$ cat src/rtl/axis_step_ctrl.sv
`default_nettype none
// ============================================================================
// Module   : axis_step_ctrl
// Brief    : Multi-axis step-command controller (absolute target -> dir/pulses)
// Revision : 1.0
// ============================================================================
module axis_step_ctrl #(
    parameter int N_AXES      = 6,
    parameter int AXIS_W      = 3,
    parameter int POS_W       = 10,
    parameter int PULSE_W     = 16,
    parameter int SCALE_SHIFT = 2,
    parameter int IDLE_CYCLES = 1000
) (
    input  logic                        clk,
    input  logic                        rst,
    input  logic [N_AXES-1:0]           init_done,
    input  logic                        cmd_valid,
    output logic                        cmd_ready,
    input  logic [AXIS_W-1:0]           cmd_axis,
    input  logic [POS_W-1:0]            cmd_pos,
    input  logic [N_AXES-1:0]           busy,
    output logic [N_AXES*PULSE_W-1:0]   pulse_num,
    output logic [N_AXES-1:0]           dir,
    output logic [N_AXES-1:0]           start,
    output logic [N_AXES-1:0]           en,
    output logic                        cmd_err
);

    localparam int c_SHIFT_W = POS_W + SCALE_SHIFT;
    localparam int c_CNT_W   = (IDLE_CYCLES > 1) ? $clog2(IDLE_CYCLES) : 1;
    localparam logic [c_CNT_W-1:0] c_IDLE_LAST =
        c_CNT_W'((IDLE_CYCLES == 0) ? 0 : IDLE_CYCLES - 1);

    logic [POS_W-1:0]   r_last_pos   [N_AXES];
    logic [PULSE_W-1:0] r_pend_steps [N_AXES];
    logic [PULSE_W-1:0] r_pulse      [N_AXES];
    logic [c_CNT_W-1:0] r_idle_cnt   [N_AXES];
    logic [N_AXES-1:0]  r_pend;
    logic [N_AXES-1:0]  r_pend_dir;

    logic [N_AXES-1:0]  w_sel;
    logic [N_AXES-1:0]  w_dispatch;
    logic [N_AXES-1:0]  w_idle;
    logic               w_axis_ok;
    logic               w_homed;
    logic               w_pend_sel;
    logic               w_accept;
    logic               w_good;
    logic               w_bad;
    logic               w_dir_new;
    logic [POS_W-1:0]   w_last_sel;
    logic [POS_W-1:0]   w_delta;
    logic [c_SHIFT_W-1:0] w_shifted;
    logic [PULSE_W-1:0] w_steps;

    // Out-of-range axis indices match no entry, so they never read past the arrays
    always_comb begin
        w_sel      = '0;
        w_homed    = 1'b0;
        w_pend_sel = 1'b0;
        w_last_sel = '0;
        for (int i = 0; i < N_AXES; i++) begin
            if (cmd_axis == AXIS_W'(i)) begin
                w_sel[i]   = 1'b1;
                w_homed    = init_done[i];
                w_pend_sel = r_pend[i];
                w_last_sel = r_last_pos[i];
            end
        end
    end

    assign w_axis_ok = |w_sel;
    assign cmd_ready = !w_axis_ok || !w_homed || !w_pend_sel;
    assign w_accept  = cmd_valid && cmd_ready;
    assign w_good    = w_accept && w_axis_ok && w_homed;
    assign w_bad     = w_accept && !(w_axis_ok && w_homed);

    assign w_dir_new = cmd_pos > w_last_sel;
    assign w_delta   = w_dir_new ? (cmd_pos - w_last_sel) : (w_last_sel - cmd_pos);
    assign w_shifted = c_SHIFT_W'(w_delta) << SCALE_SHIFT;

    generate
        if (c_SHIFT_W > PULSE_W) begin : g_sat
            assign w_steps = (|w_shifted[c_SHIFT_W-1:PULSE_W]) ? {PULSE_W{1'b1}}
                                                                : w_shifted[PULSE_W-1:0];
        end else begin : g_nosat
            assign w_steps = PULSE_W'(w_shifted);
        end
    endgenerate

    always_comb begin
        w_dispatch = '0;
        w_idle     = '0;
        for (int i = 0; i < N_AXES; i++) begin
            w_dispatch[i] = r_pend[i] && !busy[i] && !start[i] && init_done[i];
            w_idle[i]     = en[i] && !busy[i] && !r_pend[i] && !start[i];
        end
    end

    genvar g;
    generate
        for (g = 0; g < N_AXES; g++) begin : g_pulse_out
            assign pulse_num[g*PULSE_W +: PULSE_W] = r_pulse[g];
        end
    endgenerate

    always_ff @(posedge clk or negedge rst) begin
        if (!rst) begin
            cmd_err    <= 1'b0;
            start      <= '0;
            en         <= '0;
            dir        <= '0;
            r_pend     <= '0;
            r_pend_dir <= '0;
            for (int i = 0; i < N_AXES; i++) begin
                r_last_pos[i]   <= '0;
                r_pend_steps[i] <= '0;
                r_pulse[i]      <= '0;
                r_idle_cnt[i]   <= '0;
            end
        end else begin
            cmd_err <= w_bad;
            for (int i = 0; i < N_AXES; i++) begin
                start[i] <= w_dispatch[i];
                // An unhomed axis forgets its position; an in-flight move keeps running
                if (!init_done[i]) begin
                    r_pend[i]     <= 1'b0;
                    en[i]         <= 1'b0;
                    r_last_pos[i] <= '0;
                    r_idle_cnt[i] <= '0;
                end else begin
                    if (w_dispatch[i]) begin
                        r_pulse[i] <= r_pend_steps[i];
                        dir[i]     <= r_pend_dir[i];
                        en[i]      <= 1'b1;
                        r_pend[i]  <= 1'b0;
                    end else if (w_good && w_sel[i]) begin
                        r_last_pos[i] <= cmd_pos;
                        if (|w_delta) begin
                            r_pend[i]       <= 1'b1;
                            r_pend_dir[i]   <= w_dir_new;
                            r_pend_steps[i] <= w_steps;
                        end
                    end
                    if (w_idle[i]) begin
                        if ((IDLE_CYCLES != 0) && (r_idle_cnt[i] == c_IDLE_LAST)) begin
                            en[i]         <= 1'b0;
                            r_idle_cnt[i] <= '0;
                        end else begin
                            r_idle_cnt[i] <= r_idle_cnt[i] + c_CNT_W'(1);
                        end
                    end else begin
                        r_idle_cnt[i] <= '0;
                    end
                end
            end
        end
    end

endmodule
`default_nettype wire

$ cat config.mk
export PLATFORM = asap7
export DESIGN_NAME = axis_step_ctrl
export DESIGN_NICKNAME = d
export VERILOG_FILES = /design/src/rtl/axis_step_ctrl.sv
export SDC_FILE = /design/constraint.sdc
export NUM_CORES = 1
export LEC_CHECK = 0
export BUFFER_PORTS_ARGS = -buffer_cell BUFx2_ASAP7_75t_R
export CAP_MARGIN = 20
export CELL_PAD_IN_SITES_DETAIL_PLACEMENT = 0
export CELL_PAD_IN_SITES_GLOBAL_PLACEMENT = 1
export CORE_ASPECT_RATIO = 1.2
export CORE_UTILIZATION = 50
export CORNER = BC
export CTS_BUF_LIST = BUFx8_ASAP7_75t_R
export CTS_CLUSTER_SIZE = 8
export DETAILED_ROUTE_END_ITERATION = 6
export HOLD_SLACK_MARGIN = 12.0
export PLACE_DENSITY = 0.82
export SETUP_SLACK_MARGIN = 40.0
export SLEW_MARGIN = 0
export SYNTH_ARGS = -nofsm -noshare
export SYNTH_HDL_FRONTEND = slang
export SYNTH_SLANG_ARGS = --single-unit
$ cat constraint.sdc
# times in ps, capacitances in fF
create_clock -name clk -period 1050 [get_ports clk]
set_input_delay 157.5 -clock clk [delete_from_list [all_inputs] [get_ports clk]]
set_output_delay 157.5 -clock clk [all_outputs]
set_load 10 [all_outputs]
### Yosys cells after proc, flatten, opt, wreduce, memory -nomap -nowiden

Cells that the tools add are included.

| operators by class | value |
|---|---|
| reductions and logical operators | 98 |
| $lt $le $gt $ge | 1 |
| add/subtract/negate cells | 8 |
| eq/ne operators | 35 |
| muxes and demuxes | 104 |
| bitwise gates (word level) | 6 |

Operators with widths:

| operator | count |
|---|---|
| 10-bit 2-to-1 mux | 43 |
| 1-bit 2-to-1 mux | 61 |
| 10-bit by 1-bit adder with 10-bit output (second input constant) | 6 |
| 10-bit == test (second input constant) | 6 |
| 1-bit logical AND | 47 |
| 3-bit by 1-bit != test with 1-bit output (second input constant) | 12 |
| 2-bit AND reduction | 18 |
| 4-bit AND reduction | 6 |
| 1-bit logical NOT | 22 |
| 10-bit subtractor | 2 |
| 2-bit by 1-bit != test with 1-bit output (second input constant) | 6 |
| 2-bit != test (second input constant) | 6 |
| 10-bit > comparator | 1 |
| 10-bit OR reduction | 1 |
| 3-bit by 2-bit == test with 1-bit output (second input constant) | 2 |
| 3-bit == test (second input constant) | 2 |
| 1-bit inverter | 6 |
| 6-bit OR reduction | 1 |
| 3-bit by 1-bit == test with 1-bit output (second input constant) | 1 |
| 3-bit logical NOT | 1 |
| 1-bit logical OR | 2 |

| storage, ports and cells | value |
|---|---|
| word-level logic and storage cells | 297 |
| register bits after elaboration | 271 |
| input port bits | 28 |

### Logic depth before layout (Yosys ltp)

Gate-level depths: netlist of the first run.

| logic depth | value |
|---|---|
| depth after elaboration | 17 |
| mapped depth | 17 |

### Least setup slack after synthesis of the first run

No wires, ideal clock.

| timing | value |
|---|---|
| path type | input to register |
| start point | input port cmd_axis[2] |
| end point | register r_pend_steps[89] (netlist bit) |
| library setup time | 14.8 ps |
| data required time | 1035.2 ps |
| stages | 17 |
| path buffers | 3 |
| path slack | 559.5 ps |
| arrival time | 475.8 ps |
| cell sequence | BUFx3 BUFx3 NOR2x1 AO21x1 AOI211x1 OR2x2 FAx1 INVx1 AO33x2 OA21x2 AO221x1 AND2x4 BUFx3 AOI22x1 AO22x1 XOR2x1 AO21x1 |

| between the ends | value |
|---|---|
| longest elaborated chain between the ends | 15 |
| elaborated cells between the ends (all ways) | 46 |

Ends and longest elaborated chain:

| what | RTL line | source |
|---|---|---|
| start, declared | 20 | `input logic [AXIS_W-1:0] cmd_axis,` |
| branches (longest 15 deep; another with 10-bit subtractor) | - |  |
| end signal, assigned by index | 143 | `r_pend_steps[i] <= w_steps;` |
| end, declared | 36 | `logic [PULSE_W-1:0] r_pend_steps [N_AXES];` |

Several ways; the timed one is not identified.
A chain may end at the register's enable or synchronous reset.

### Worst setup path after layout of the first run

| timing | value |
|---|---|
| start point | input port cmd_axis[2] |
| end point | output port cmd_ready |

| between the ends | value |
|---|---|
| longest elaborated chain between the ends | 10 |
| elaborated cells between the ends (all ways) | 30 |

Ends and longest elaborated chain:

| what | RTL line | source |
|---|---|---|
| 3-bit logical NOT | 64 | `if (cmd_axis == AXIS_W'(i)) begin` |
| 1-bit 2-to-1 mux (6 in a row) | 64 |  |
| 1-bit logical NOT | 74 | `assign cmd_ready = !w_axis_ok \|\| !w_homed \|\| !w_pend_sel;` |
| 1-bit logical OR | 74 |  |
| 1-bit logical OR * | 74 |  |
| end, declared | 19 | `output logic cmd_ready,` |

Mark *: on every way between the ends. The rest lies on a longest branch, timed or not.

==> results.md, run 1 <==
| Parameter | Reported | Unit |
| --- | --- | --- |
| Status | completed | - |
| Post-CTS Setup Repair Bufs | 0 | - |
| Post-CTS resize count | 0 | - |
| Antenna-violating nets left | 0 | - |
| Count of distinct cell types in the synthesized netlist | 47 | - |
| Max-slew headroom at the worst pin | 51.89 | % |
| Min setup slack post-route | 500.7 | ps |
| Maximum clock path buffer count | 3 | - |
| Hold Startpoint | r_pend_steps[67] | - |
| Routed len/inst | 2.244 | µm |
| CTS root buf | BUFx8 | - |
| Hold crit path type | flip-flop to flip-flop | - |
| Pin count of the biggest net entering global routing | 138 | - |
| Proportion of netlist area held by the largest area contributor | 50.72 | % |
| Flops & latches, synth | 271 | - |
| Final-layout fill cell count | 2190 | - |
| Cell count after synthesis | 1410 | - |
| Fraction of final layout cells sized beyond drive strength 1 | 23.16 | % |
| Horiz. Die Dim | 20.37 | µm |
| Via total after detailed routing | 13684 | - |
| Launch point of the critical path | cmd_axis[2] | - |
| Vertical extent of the die | 24.05 | µm |
| Via count of the first global-routing pass | 12217 | - |
| Number of hold violations in the final report | 0 | - |
| Final HPWL from detailed placement | 3079 | µm |
| Post-synth design cell area | 202.5 | µm² |
| Clock transition at the register clock pins on the worst setup and hold paths after CTS | 10 | ps |
| Max-capacitance violation count | 0 | - |
| Synth warn | 1 | - |
| Fin. max-slew vios | 0 | - |
| Data arrival time of the worst path | 392 | ps |
| Cell types occupying the most area after synthesis | DFFASRHQNx1 (51%), NAND2x1 (7.1%), AO21x1 (5.4%) | - |
| Violation count after the first detailed-routing iteration | 414 | - |
| Most instantiated cells after synthesis | DFFASRHQNx1 (271), INVx1 (184), NAND2x1 (164), AO21x1 (124), AND3x1 (119) | - |
| Worst Path Class, Setup | input port to output pin | - |
| Finished Core Util | 57.07 | % |
| Type of destination of the critical path | output pin | - |
| Clock buffers created by TritonCTS | 39 | - |
| Type of element launching the critical path | input port | - |
| Count of final setup violators | 0 | - |
| Number of diodes added for antenna fixing | 0 | - |
| Relative area change from synthesis to final layout | 12.80 | % |
| Total power | 938.7 | µW |
| Max Freq | 1.821 | GHz |
| Final routed DRC violation total | 0 | - |
| Total of hold buffers inserted after clock tree synthesis | 0 | - |
| Clk_skew | 4.268 | ps |
| Most frequent cell after synthesis | DFFASRHQNx1 | - |
| TritonCTS clock tree | built | - |
| Source-to-sink clock delay at the later pin of the worst-skew pair | 63 | ps |
| Overflow left after global routing | 0 | - |
| Final RePlAce weighted congestion | 0.5942 | - |
| Endpoint required time on the critical path | 893 | ps |
| Post-Layout Inst Area | 228.5 | µm² |
| Placeable core region | 400.4 | µm² |
| H-Tree Depth | 2 | - |
| Initial Utilization | 50.59 | % |
| Iteration count of the initial detailed-routing pass | 4 | - |
| Count of port buffers added during placement | 107 | - |
| Actual slew at the worst max-slew pin | 154.0 | ps |
| Avg Cell Area, Syn | 0.1436 | µm² |
| Worst-case vdd ir drop | 1.231 | mV |
| # IOs | 144 | - |
| Pwr per Cell Area | 4109 | nW/µm² |
| Fin crit period | 549.3 | ps |
| Largest fanout of any net on the critical path | 34 | - |
| Dominant cell type by area after synthesis | DFFASRHQNx1 | - |
| NumNets Final | 1798 | - |
| Setup tns final | 0 | ps |
| Num Clock Sinks | 271 | - |
| Most used flip-flop cell after synthesis | DFFASRHQNx1 | - |
| Final clock period utilization by the worst path | 52.31 | % |
| Post-place instance area | 220.8 | µm² |
| Total leakage power | 110.8 | nW |
| Via count normalized by instance count | 7.083 | - |
| Sequential area share after synthesis | 50.72 | % |
| Wire length reported by the detailed router | 4335 | µm |
| Worst slack at placement | 453.9 | ps |
| Number of placement rows | 81 | - |
| Wire length of the first global-routing pass | 6645 | µm |
| Die ar. | 489.9 | µm² |
| Overall fraction of global-route tracks in use | 10.56 | % |
| RSZ-0062 raised after global routing | false | - |
| Reg2Reg Launch Point | r_last_pos[12] | - |
| Asr flop ratio synth | 100.0 | % |
==> through the flow <==
stage	cells	hold slack, ps
2_1_floorplan	1715	46.32
5_1_grt	1932	47.44
6_report	1932	47.53
4_1_cts	1931	47.40
3_5_place_dp	1888	47.91
3_3_place_gp	1888	47.53
==> cell type report <==
class                           count  area [µm²]  share of cell area [%]
Sequential cell                   271       102.7                   44.96
Inverter                          187       8.238                   3.606
Clock buffer                       40       6.998                   3.063
Tie cell                          307       13.43                   5.877
Multi-Input combinational cell    852       83.63                   36.60
Tap cell                          162       4.724                   2.068
Timing Repair Buffer              110       8.515                   3.727
Clock inverter                      3      0.2041                 0.08934
==> report_power, final <==
part	internal, mW	switching (mW)	total (mW)
combinational	0.0928	0.164	0.257
sequential	0.339	0.0357	0.375
clock	0.173	0.134	0.307
total	0.604	0.334	0.939
==> flip-flops by register name, indices dropped and copies added (netlist names) <==
register,flops
cmd_err,1
dir,6
en,6
pulse_num,60
r_idle_cnt,60
r_last_pos,60
r_pend,6
r_pend_dir,6
r_pend_steps,60
start,6
==> worst max-delay path, cell delays in order <==
cell     delay (ps)
BUFx2            47
INVx2            44
AND3x4           39
AO32x1           23
OR3x1            24
NAND2x1          15
BUFx2            29
==> final timing paths <==
kind | endpoint | slack, ps | cells past startpoint
worst max-delay path | cmd_ready | 501 | 7
worst min-delay path | pulse_num[19] | 48 | 2
worst max register to register | r_pend_steps[87] | 648 | 11
worst min register to register | pulse_num[19] | 48 | 2
max in group asynchronous | r_idle_cnt[23] | 799 | 3
min in group asynchronous | r_last_pos[34] | 106 | 1
==> placed cells by master (no fill, tap or decap), types with 41 or more instances in the layout <==
master / Yosys / final
DFFASRHQNx1: 271 / 271
TIEHIx1: 1 / 271
INVx1: 184 / 185
NAND2x1: 164 / 164
AO21x1: 124 / 124
AND3x1: 119 / 119
BUFx2: 83 / 106
OA21x2: 102 / 102
AND2x2: 68 / 68
NOR2x1: 45 / 45
OR3x1: 41 / 41
==> cells by family after synthesis <==
| group | Yosys count | synth area share [%] |
|---|---|---|
| compound gates | 308 | 15.82 |
| xor+xnor | 25 | 2.001 |
| fa+ha+maj | 11 | 0.7846 |
| buf+inv | 285 | 7.947 |
| flops | 271 | 50.72 |
| other cells | 2 | 0.04319 |
| simple gates | 508 | 22.68 |
==> layer usage <==
layer / wire (µm) / track usage (%)
M7: 0 / 0
M6: 0 / 0
M5: 123 / 2.292
M4: 404 / 2.280
M3: 2219 / 21.97
M2: 1587 / 25.28
No activity file was read; power rests on OpenSTA's default activity.
==> inputs of run 2 (changes only) <==
Settings changed: ABC_AREA from default to 1, CORE_UTILIZATION 50 to 45, PLACE_DENSITY 0.82 to 0.78.
Clock period 1050 ps to 480 ps, I/O delays scaled along.
==> results.md, run 2 <==
| Parameter | Reported | Unit | Delta |
| --- | --- | --- | --- |
| Proportion of netlist area held by the largest area contributor | 48.31 | % | -2.4 points |
| Fraction of power consumed by combinational cells | 29.1 | % | +1.7 points |
| Overflow left after global routing | 0 | - | unchanged |
| Cell types occupying the most area after synthesis | DFFASRHQNx1 (48%), INVx1 (6.3%), NOR2x1 (5.7%) | - |  |
| Hold crit path type | input port to async pin | - |  |
| Final-layout fill cell count | 2467 | - | +13% |
| Critical Path, Cell by Cell | BUFx2 > BUFx3 > NAND3x2 > INVx2 > NAND2x1 > NAND2x1 > AO21x1 > OA21x2 > INVx2 > FAx1 > INVx1 > NAND2x1 > NOR2x1 > OAI21x1 > AOI21x1 > AOI21x1 > OAI21x1 > NAND2x1 | - |  |
| Cell count after synthesis | 1531 | - | +8.6% |
| Setup tns final | 0 | ps | unchanged |
| Data arrival time of the worst path | 449 | ps | +57 ps |
| Post-CTS resize count | 0 | - | unchanged |
| Sequential area share after synthesis | 48.31 | % | -2.4 points |
| Endpoint required time on the critical path | 536 | ps | -356 ps |
| Count of final setup violators | 0 | - | unchanged |
| Initial Utilization | 45.68 | % | -4.9 points |
| Most used flip-flop cell after synthesis | DFFASRHQNx1 | - |  |
| Fin. max-slew vios | 0 | - | unchanged |
| Switching share of power | 37.17 | % | +1.6 points |
| CTS root buf | BUFx8 | - |  |
| Vertical extent of the die | 25.81 | µm | +7.3% |
| Internal portion of total power | 1.344 | mW | +120% |
| Post-CTS Setup Repair Bufs | 0 | - | unchanged |
| Clock transition at the register clock pins on the worst setup and hold paths after CTS | 10 | ps | about the same |
| Avg Cell Area, Syn | 0.1389 | µm² | -3.3% |
| Type of destination of the critical path | flip-flop | - |  |
| Finished Core Util | 51.75 | % | -5.3 points |
| Post-synth design cell area | 212.7 | µm² | +5.0% |
| Max Freq | 2.547 | GHz |  |
| Most instantiated cells after synthesis | INVx1 (307), DFFASRHQNx1 (271), NOR2x1 (139), AO21x1 (114), NAND2x1 (106) | - |  |
| Post-place instance area | 233.7 | µm² | +5.8% |
| Max-capacitance violation count | 0 | - | unchanged |
| Max stage delay cell, worst path | AOI21x1 | - |  |
| Total leakage power | 114.2 | nW | +3.0% |
| Hold WS | 20.26 | ps | -27.27 ps |
| Power share of the clock group | 31.4 | % | -1.3 points |
| Sw Pwr | 795.0 | µW | +140% |
| Type of element launching the critical path | input port | - |  |
| Actual slew at the worst max-slew pin | 256.6 | ps | +102.6 ps |
| # IOs | 144 | - | unchanged |
| Asr flop ratio synth | 100.0 | % | unchanged |
| Commonest non-fill, non-tap cell in the layout | INVx1 | - |  |
| Clock buffers created by TritonCTS | 39 | - | unchanged |
| Overall fraction of global-route tracks in use | 9.617 | % | -0.94 points |
| Fin crit period | 392.6 | ps |  |
| Clk_skew | 4.105 | ps | -0.1626 ps |
| Fraction of final layout cells sized beyond drive strength 1 | 18.67 | % | -4.5 points |
| Final HPWL from detailed placement | 3308 | µm | +7.4% |
| Iteration count of the initial detailed-routing pass | 4 | - | unchanged |
| Via count of the first global-routing pass | 13130 | - | +7.5% |
| Flops & latches, synth | 271 | - | unchanged |
| H-Tree Depth | 2 | - | unchanged |
| Maximum clock path buffer count | 3 | - | unchanged |
| Post-Layout Inst Area | 240.9 | µm² | +5.4% |
| Synth warn | 1 | - | unchanged |
| Total power | 2.139 | mW | +130% |
| Worst reg2reg path depth | 15 | - | +4 |
| Pwr per Cell Area | 8879 | nW/µm² | +120% |
| Dominant cell type by area after synthesis | DFFASRHQNx1 | - |  |
| NumNets Final | 1946 | - | +8.2% |
| Via total after detailed routing | 14202 | - | +3.8% |
| Max-slew headroom at the worst pin | 19.81 | % | -32 points |
| Largest fanout of any net on the critical path | 15 | - | -56% |
| Most frequent cells in the layout | INVx1 (308), DFFASRHQNx1 (271), TIEHIx1 (271) | - |  |
| Crit path top cell by count | NAND2x1 | - |  |
| Number of placement rows | 87 | - | +7.4% |
| Pin count of the biggest net entering global routing | 73 | - | -47% |
| Routed len/inst | 2.125 | µm | -5.3% |
| Sequential Power Share | 39.5 | % | -0.4 points |
| Maximum cell stage delay along the critical path | 38 | ps | -9 ps |
| Number of hold violations in the final report | 0 | - | unchanged |
| Source-to-sink clock delay at the later pin of the worst-skew pair | 64 | ps | about the same |
| Wire length of the first global-routing pass | 6993 | µm | +5.2% |
| Horiz. Die Dim | 21.84 | µm | +7.2% |
| Final RePlAce weighted congestion | 0.5584 | - | -6.0% |
| Wire length reported by the detailed router | 4446 | µm | +2.6% |
| Die ar. | 563.9 | µm² | +15% |
| Total of hold buffers inserted after clock tree synthesis | 0 | - | unchanged |
| Number of diodes added for antenna fixing | 0 | - | unchanged |
| Placeable core region | 465.5 | µm² | +16% |
| Relative area change from synthesis to final layout | 13.28 | % |  |
| TritonCTS clock tree | built | - |  |
| Count of distinct cell types in the synthesized netlist | 41 | - | -13% |
| Num Clock Sinks | 271 | - | unchanged |
| Worst Path Class, Setup | input port to flip-flop | - |  |
| Antenna-violating nets left | 0 | - | unchanged |
| Via count normalized by instance count | 6.789 | - | -4.2% |
| Most frequent cell after synthesis | INVx1 | - |  |
| Final routed DRC violation total | 0 | - | unchanged |
| Worst-case vdd ir drop | 3.158 | mV | +160% |
| Status | completed | - |  |
| Final clock period utilization by the worst path | 81.80 | % |  |
| RSZ-0062 raised after global routing | false | - |  |
| Count of port buffers added during placement | 107 | - | unchanged |
| Violation count after the first detailed-routing iteration | 270 | - | -35% |
## run 2: final timing paths
check | startpoint | endpoint | slack (ps)
max | cmd_axis[2] | r_pend_steps[91] | 87
min | rst | en[0] | 20
max reg2reg | r_last_pos[32] | r_pend_steps[72] | 148
min reg2reg | r_idle_cnt[59] | r_idle_cnt[59] | 46
max in group asynchronous | rst | r_idle_cnt[35] | 336
min in group clk | cmd_valid | cmd_err | 26
## run 2: power by group through the flow
stage | clock [mW] | sequential (mW) | combinational [mW]
finish | 0.672 | 0.844 | 0.622
global route | 0.712 | 0.850 | 0.648
CTS | 0.682 | 0.845 | 0.625
detailed placement | 0 | 0.856 | 0.624
global placement | 0 | 0.856 | 0.621
floorplan | 0 | 0.839 | 0.518
## run 2: per-layer routing
| metal | wire length, µm | GRT usage [%] | vias up |
|---|---|---|---|
| M1 | - | - | 5286 |
| M2 | 1648 | 21.71 | 8044 |
| M3 | 2302 | 20.48 | 731 |
| M4 | 365 | 2.515 | 141 |
| M5 | 129 | 2.182 | 0 |
| M6 | 0 | 0 | 0 |
| M7 | 0 | 0 | - |
## run 2: layout make-up
type                            count  area [µm²]  area share, %
Tie cell                          307       13.43          5.574
Timing Repair Buffer              124       9.506          3.946
Clock inverter                      3      0.2041        0.08473
Multi-Input combinational cell    858       88.85          36.88
Clock buffer                       40       6.998          2.905
Tap cell                          174       5.074          2.106
Inverter                          315       14.11          5.858
Sequential cell                   271       102.7          42.64
## run 2: cell families (layout without fill, tap and decap cells)
group	count (synthesis)	count (layout)	synth area share, %
buffers and inverters	400	482	9.872
AO/OA/AOI/OAI	351	351	17.54
XOR/XNOR	15	15	1.131
AND/OR/NAND/NOR	490	490	22.92
adder cells (fa/ha/maj)	2	2	0.1920
flip-flops	271	271	48.31
other	2	307	0.04114
## run 2: critical path: cells and delay by family
family	cells	cell delay, ps
buf+inv	5	107
compound gates	6	142
simple gates	6	95
fa+ha+maj	1	21
## run 2: through the flow
| step | std cells | setup slack (ps) |
|---|---|---|
| final | 2092 | 87.36 |
| after detailed placement | 2049 | 29.22 |
| after floorplan | 1836 | 95.07 |
| after CTS | 2092 | 95.48 |
| after global placement | 2049 | 36.24 |
| after global routing | 2092 | 76.90 |
==> inputs of run 3 (changes only) <==
Settings changed: ABC_AREA 1 to 0.
Clock period 480 ps to 355 ps, I/O delays scaled along.
==> results.md, run 3 (synthesis results as in run 1) <==
| Parameter | Reported | Unit | Delta |
| --- | --- | --- | --- |
| DR WL M4 | 422 | µm | +16% |
| Critical path capture point | r_pend_steps[27] | - |  |
| Total power | 2.798 | mW | +31% |
| Maximum clock path buffer count | 3 | - | unchanged |
| M3 wire len | 2321 | µm | +0.83% |
| Hold WS | 13.20 | ps | -7.065 ps |
| Cell Count, Final, Fillers Out | 2054 | - | -1.8% |
| Most frequent cells in the layout | DFFASRHQNx1 (271), TIEHIx1 (271), INVx1 (185) | - |  |
| Num Clock Sinks | 271 | - | unchanged |
| Horiz. Die Dim | 21.37 | µm | -2.2% |
| Final-layout fill cell count | 2451 | - | -0.65% |
| Overflow left after global routing | 0 | - | unchanged |
| Source-to-sink clock delay at the later pin of the worst-skew pair | 63 | ps | about the same |
| RSZ-0062 raised after global routing | true | - |  |
| Max-capacitance violation count | 0 | - | unchanged |
| Placeable core region | 443.7 | µm² | -4.7% |
| Via count normalized by instance count | 6.864 | - | +1.1% |
| Iteration count of the initial detailed-routing pass | 4 | - | unchanged |
| Overall fraction of global-route tracks in use | 9.950 | % | +0.33 points |
| Worst reg2reg path depth | 15 | - | unchanged |
| Pin count of the biggest net entering global routing | 93 | - | +27% |
| Critical Path, Cell by Cell | NAND2x1 > OA211x2 > AOI211x1 > OR2x2 > FAx1 > INVx1 > AO33x2 > OA21x2 > AO221x1 > BUFx3 > NAND2x1 > OA211x2 > AO33x2 > AO22x1 > AO21x2 | - |  |
| Total buffers and inverters traversed by the critical path | 2 | - | -3 |
| # IOs | 144 | - | unchanged |
| Number of cells in the design after placement | 2002 | - | -2.3% |
| Largest fanout of any net on the critical path | 6 | - | -9 |
| Launch point of the critical path | r_last_pos[30] | - |  |
| Final RePlAce weighted congestion | 0.6196 | - | +11% |
| Worst Path Class, Setup | flip-flop to flip-flop | - |  |
| CTS root buf | BUFx8 | - |  |
| Routed len/inst | 2.201 | µm | +3.5% |
| Clk_skew | 3.708 | ps | -0.3969 ps |
| Clock transition at the register clock pins on the worst setup and hold paths after CTS | 11 | ps | +2 ps |
| Routed M2 length | 1635 | µm | -0.79% |
| Die ar. | 539.3 | µm² | -4.4% |
| NumNets Final | 1913 | - | -1.7% |
| Count of port buffers added during placement | 107 | - | unchanged |
| Clock buffers created by TritonCTS | 39 | - | unchanged |
| Via count of the first global-routing pass | 12705 | - | -3.2% |
| Fin. max-slew vios | 0 | - | unchanged |
| Fin crit period | 339.3 | ps |  |
| Number of hold violations in the final report | 0 | - | unchanged |
| Max stage delay cell, worst path | DFFASRHQNx1 | - |  |
| Gate family responsible for the most delay along the worst path | compound AO/OA/AOI/OAI gates | - |  |
| Reg area | 102.7 | µm² | unchanged |
| Initial Utilization | 45.65 | % | about the same |
| Hold crit path type | input port to async pin | - |  |
| Worst-case vdd ir drop | 3.456 | mV | +9.5% |
| Fraction of power consumed by combinational cells | 28.4 | % | -0.7 points |
| Number of diodes added for antenna fixing | 0 | - | unchanged |
| Vertical extent of the die | 25.24 | µm | -2.2% |
| Final routed DRC violation total | 0 | - | unchanged |
| Antenna-violating nets left | 0 | - | unchanged |
| Reg2Reg Launch Point | r_last_pos[30] | - |  |
| Actual slew at the worst max-slew pin | 289.7 | ps | +33.13 ps |
| H-Tree Depth | 2 | - | unchanged |
| Via total after detailed routing | 14099 | - | -0.73% |
| Finished Core Util | 54.14 | % | +2.4 points |
| TritonCTS clock tree | built | - |  |
| Sequential Power Share | 39.6 | % | about the same |
| R2r setup slk | 16 | ps | -133 ps |
| Maximum cell stage delay along the critical path | 45 | ps | +7 ps |
| Number of placement rows | 85 | - | -2.3% |
| Power share of the clock group | 32.0 | % | +0.6 points |
| Wire length reported by the detailed router | 4520 | µm | +1.7% |
| Endpoint required time on the critical path | 412 | ps | -124 ps |
| Switching share of power | 35.50 | % | -1.7 points |
| Internal portion of total power | 1.805 | mW | +34% |
| Status | completed | - |  |
| Sw Pwr | 993.6 | µW | +25% |
| Relative area change from synthesis to final layout | 18.59 | % |  |
| Type of destination of the critical path | flip-flop | - |  |
| Wire length of the first global-routing pass | 6865 | µm | -1.8% |
| Count of final setup violators | 0 | - | unchanged |
| Data arrival time of the worst path | 397 | ps | -52 ps |
| Reg-to-reg critical path endpoint | r_pend_steps[27] | - |  |
| Total number of cells along the worst setup path | 15 | - | -3 |
| Type of element launching the critical path | flip-flop | - |  |
| Max-slew headroom at the worst pin | 9.455 | % | -10 points |
| Area of the multi-input gates | 84.83 | µm² | -4.5% |
| Final clock period utilization by the worst path | 95.57 | % |  |
| Fraction of final layout cells sized beyond drive strength 1 | 28.29 | % | +9.6 points |
| Total leakage power | 125.1 | nW | +9.5% |
| Final HPWL from detailed placement | 3304 | µm | -0.14% |
| Pwr per Cell Area | 11650 | nW/µm² | +31% |
| Violation count after the first detailed-routing iteration | 338 | - | +25% |
| Max Freq | 2.948 | GHz |  |
run 3: cell types whose count changed in the layout (fill, tap and decap cells not counted), sizes merged, moves of 35 or more:
cell	change
INV	-128
NOR2	-103
BUF	+96
OA21	+63
AO32	-58
AOI21	-57
AND3	+42
OR3	+39
NAND2	+38
OAI21	-35
run 3: metrics by stage:
step           cell area, µm²  setup slack [ps]  TNS (ps)
2_1_floorplan           216.9            -13.13    -258.8
4_1_cts                 239.2             17.34         0
3_3_place_gp            231.8            -24.92     -1209
3_5_place_dp            231.8            -27.90     -1374
5_1_grt                 240.2             5.766         0
6_report                240.2             15.74         0
run 3: power groups by stage:
stage | sequential (mW) | combinational [mW] | clock, mW
6_report | 1.11 | 0.796 | 0.896
5_1_grt | 1.11 | 0.828 | 0.943
4_1_cts | 1.11 | 0.796 | 0.908
3_5_place_dp | 1.12 | 0.793 | 0
3_3_place_gp | 1.12 | 0.789 | 0
2_1_floorplan | 1.10 | 0.643 | 0
run 3: what timing repair did:
item / CTS / global route
hold buffers: 0 / 1
cloned: 1 / 3
hold endpoints to repair: 0 / 1
gates resized for setup: 2 / 6
setup endpoints to repair: 56 / 65
pin swaps: 7 / 9
setup buffers: 2 / 3
run 3: cell type report:
type                       instances  area share [%]
clock buffer                      39           2.841
clock inverter                     3         0.09105
tap                              170           2.064
sequential                       271           42.77
timing repair buffer             221           7.897
multi-input combinational        856           35.32
inverter                         187           3.430
tie                              307           5.591
run 3: routing by layer:
| layer | share of wire (%) | global-route usage, % |
|---|---|---|
| M4 | 9.3 | 2.472 |
| M5 | 3.1 | 2.475 |
| M7 | 0 | 0 |
| M2 | 36 | 22.69 |
| M3 | 51 | 20.90 |
| M6 | 0 | 0 |
run 3: worst min-delay path by stage:
| stage | startpoint | endpoint | slack, ps | cells after the start |
|---|---|---|---|---|
| 2_1_floorplan | rst | cmd_err | 36 | 0 |
| 3_3_place_gp | r_pend_steps[55] | pulse_num[39] | 47 | 2 |
| 3_5_place_dp | r_idle_cnt[8] | r_idle_cnt[8] | 48 | 2 |
| 4_1_cts | cmd_valid | cmd_err | 12 | 2 |
| 5_1_grt | cmd_valid | cmd_err | 14 | 2 |
| 6_report | rst | start[4] | 13 | 2 |
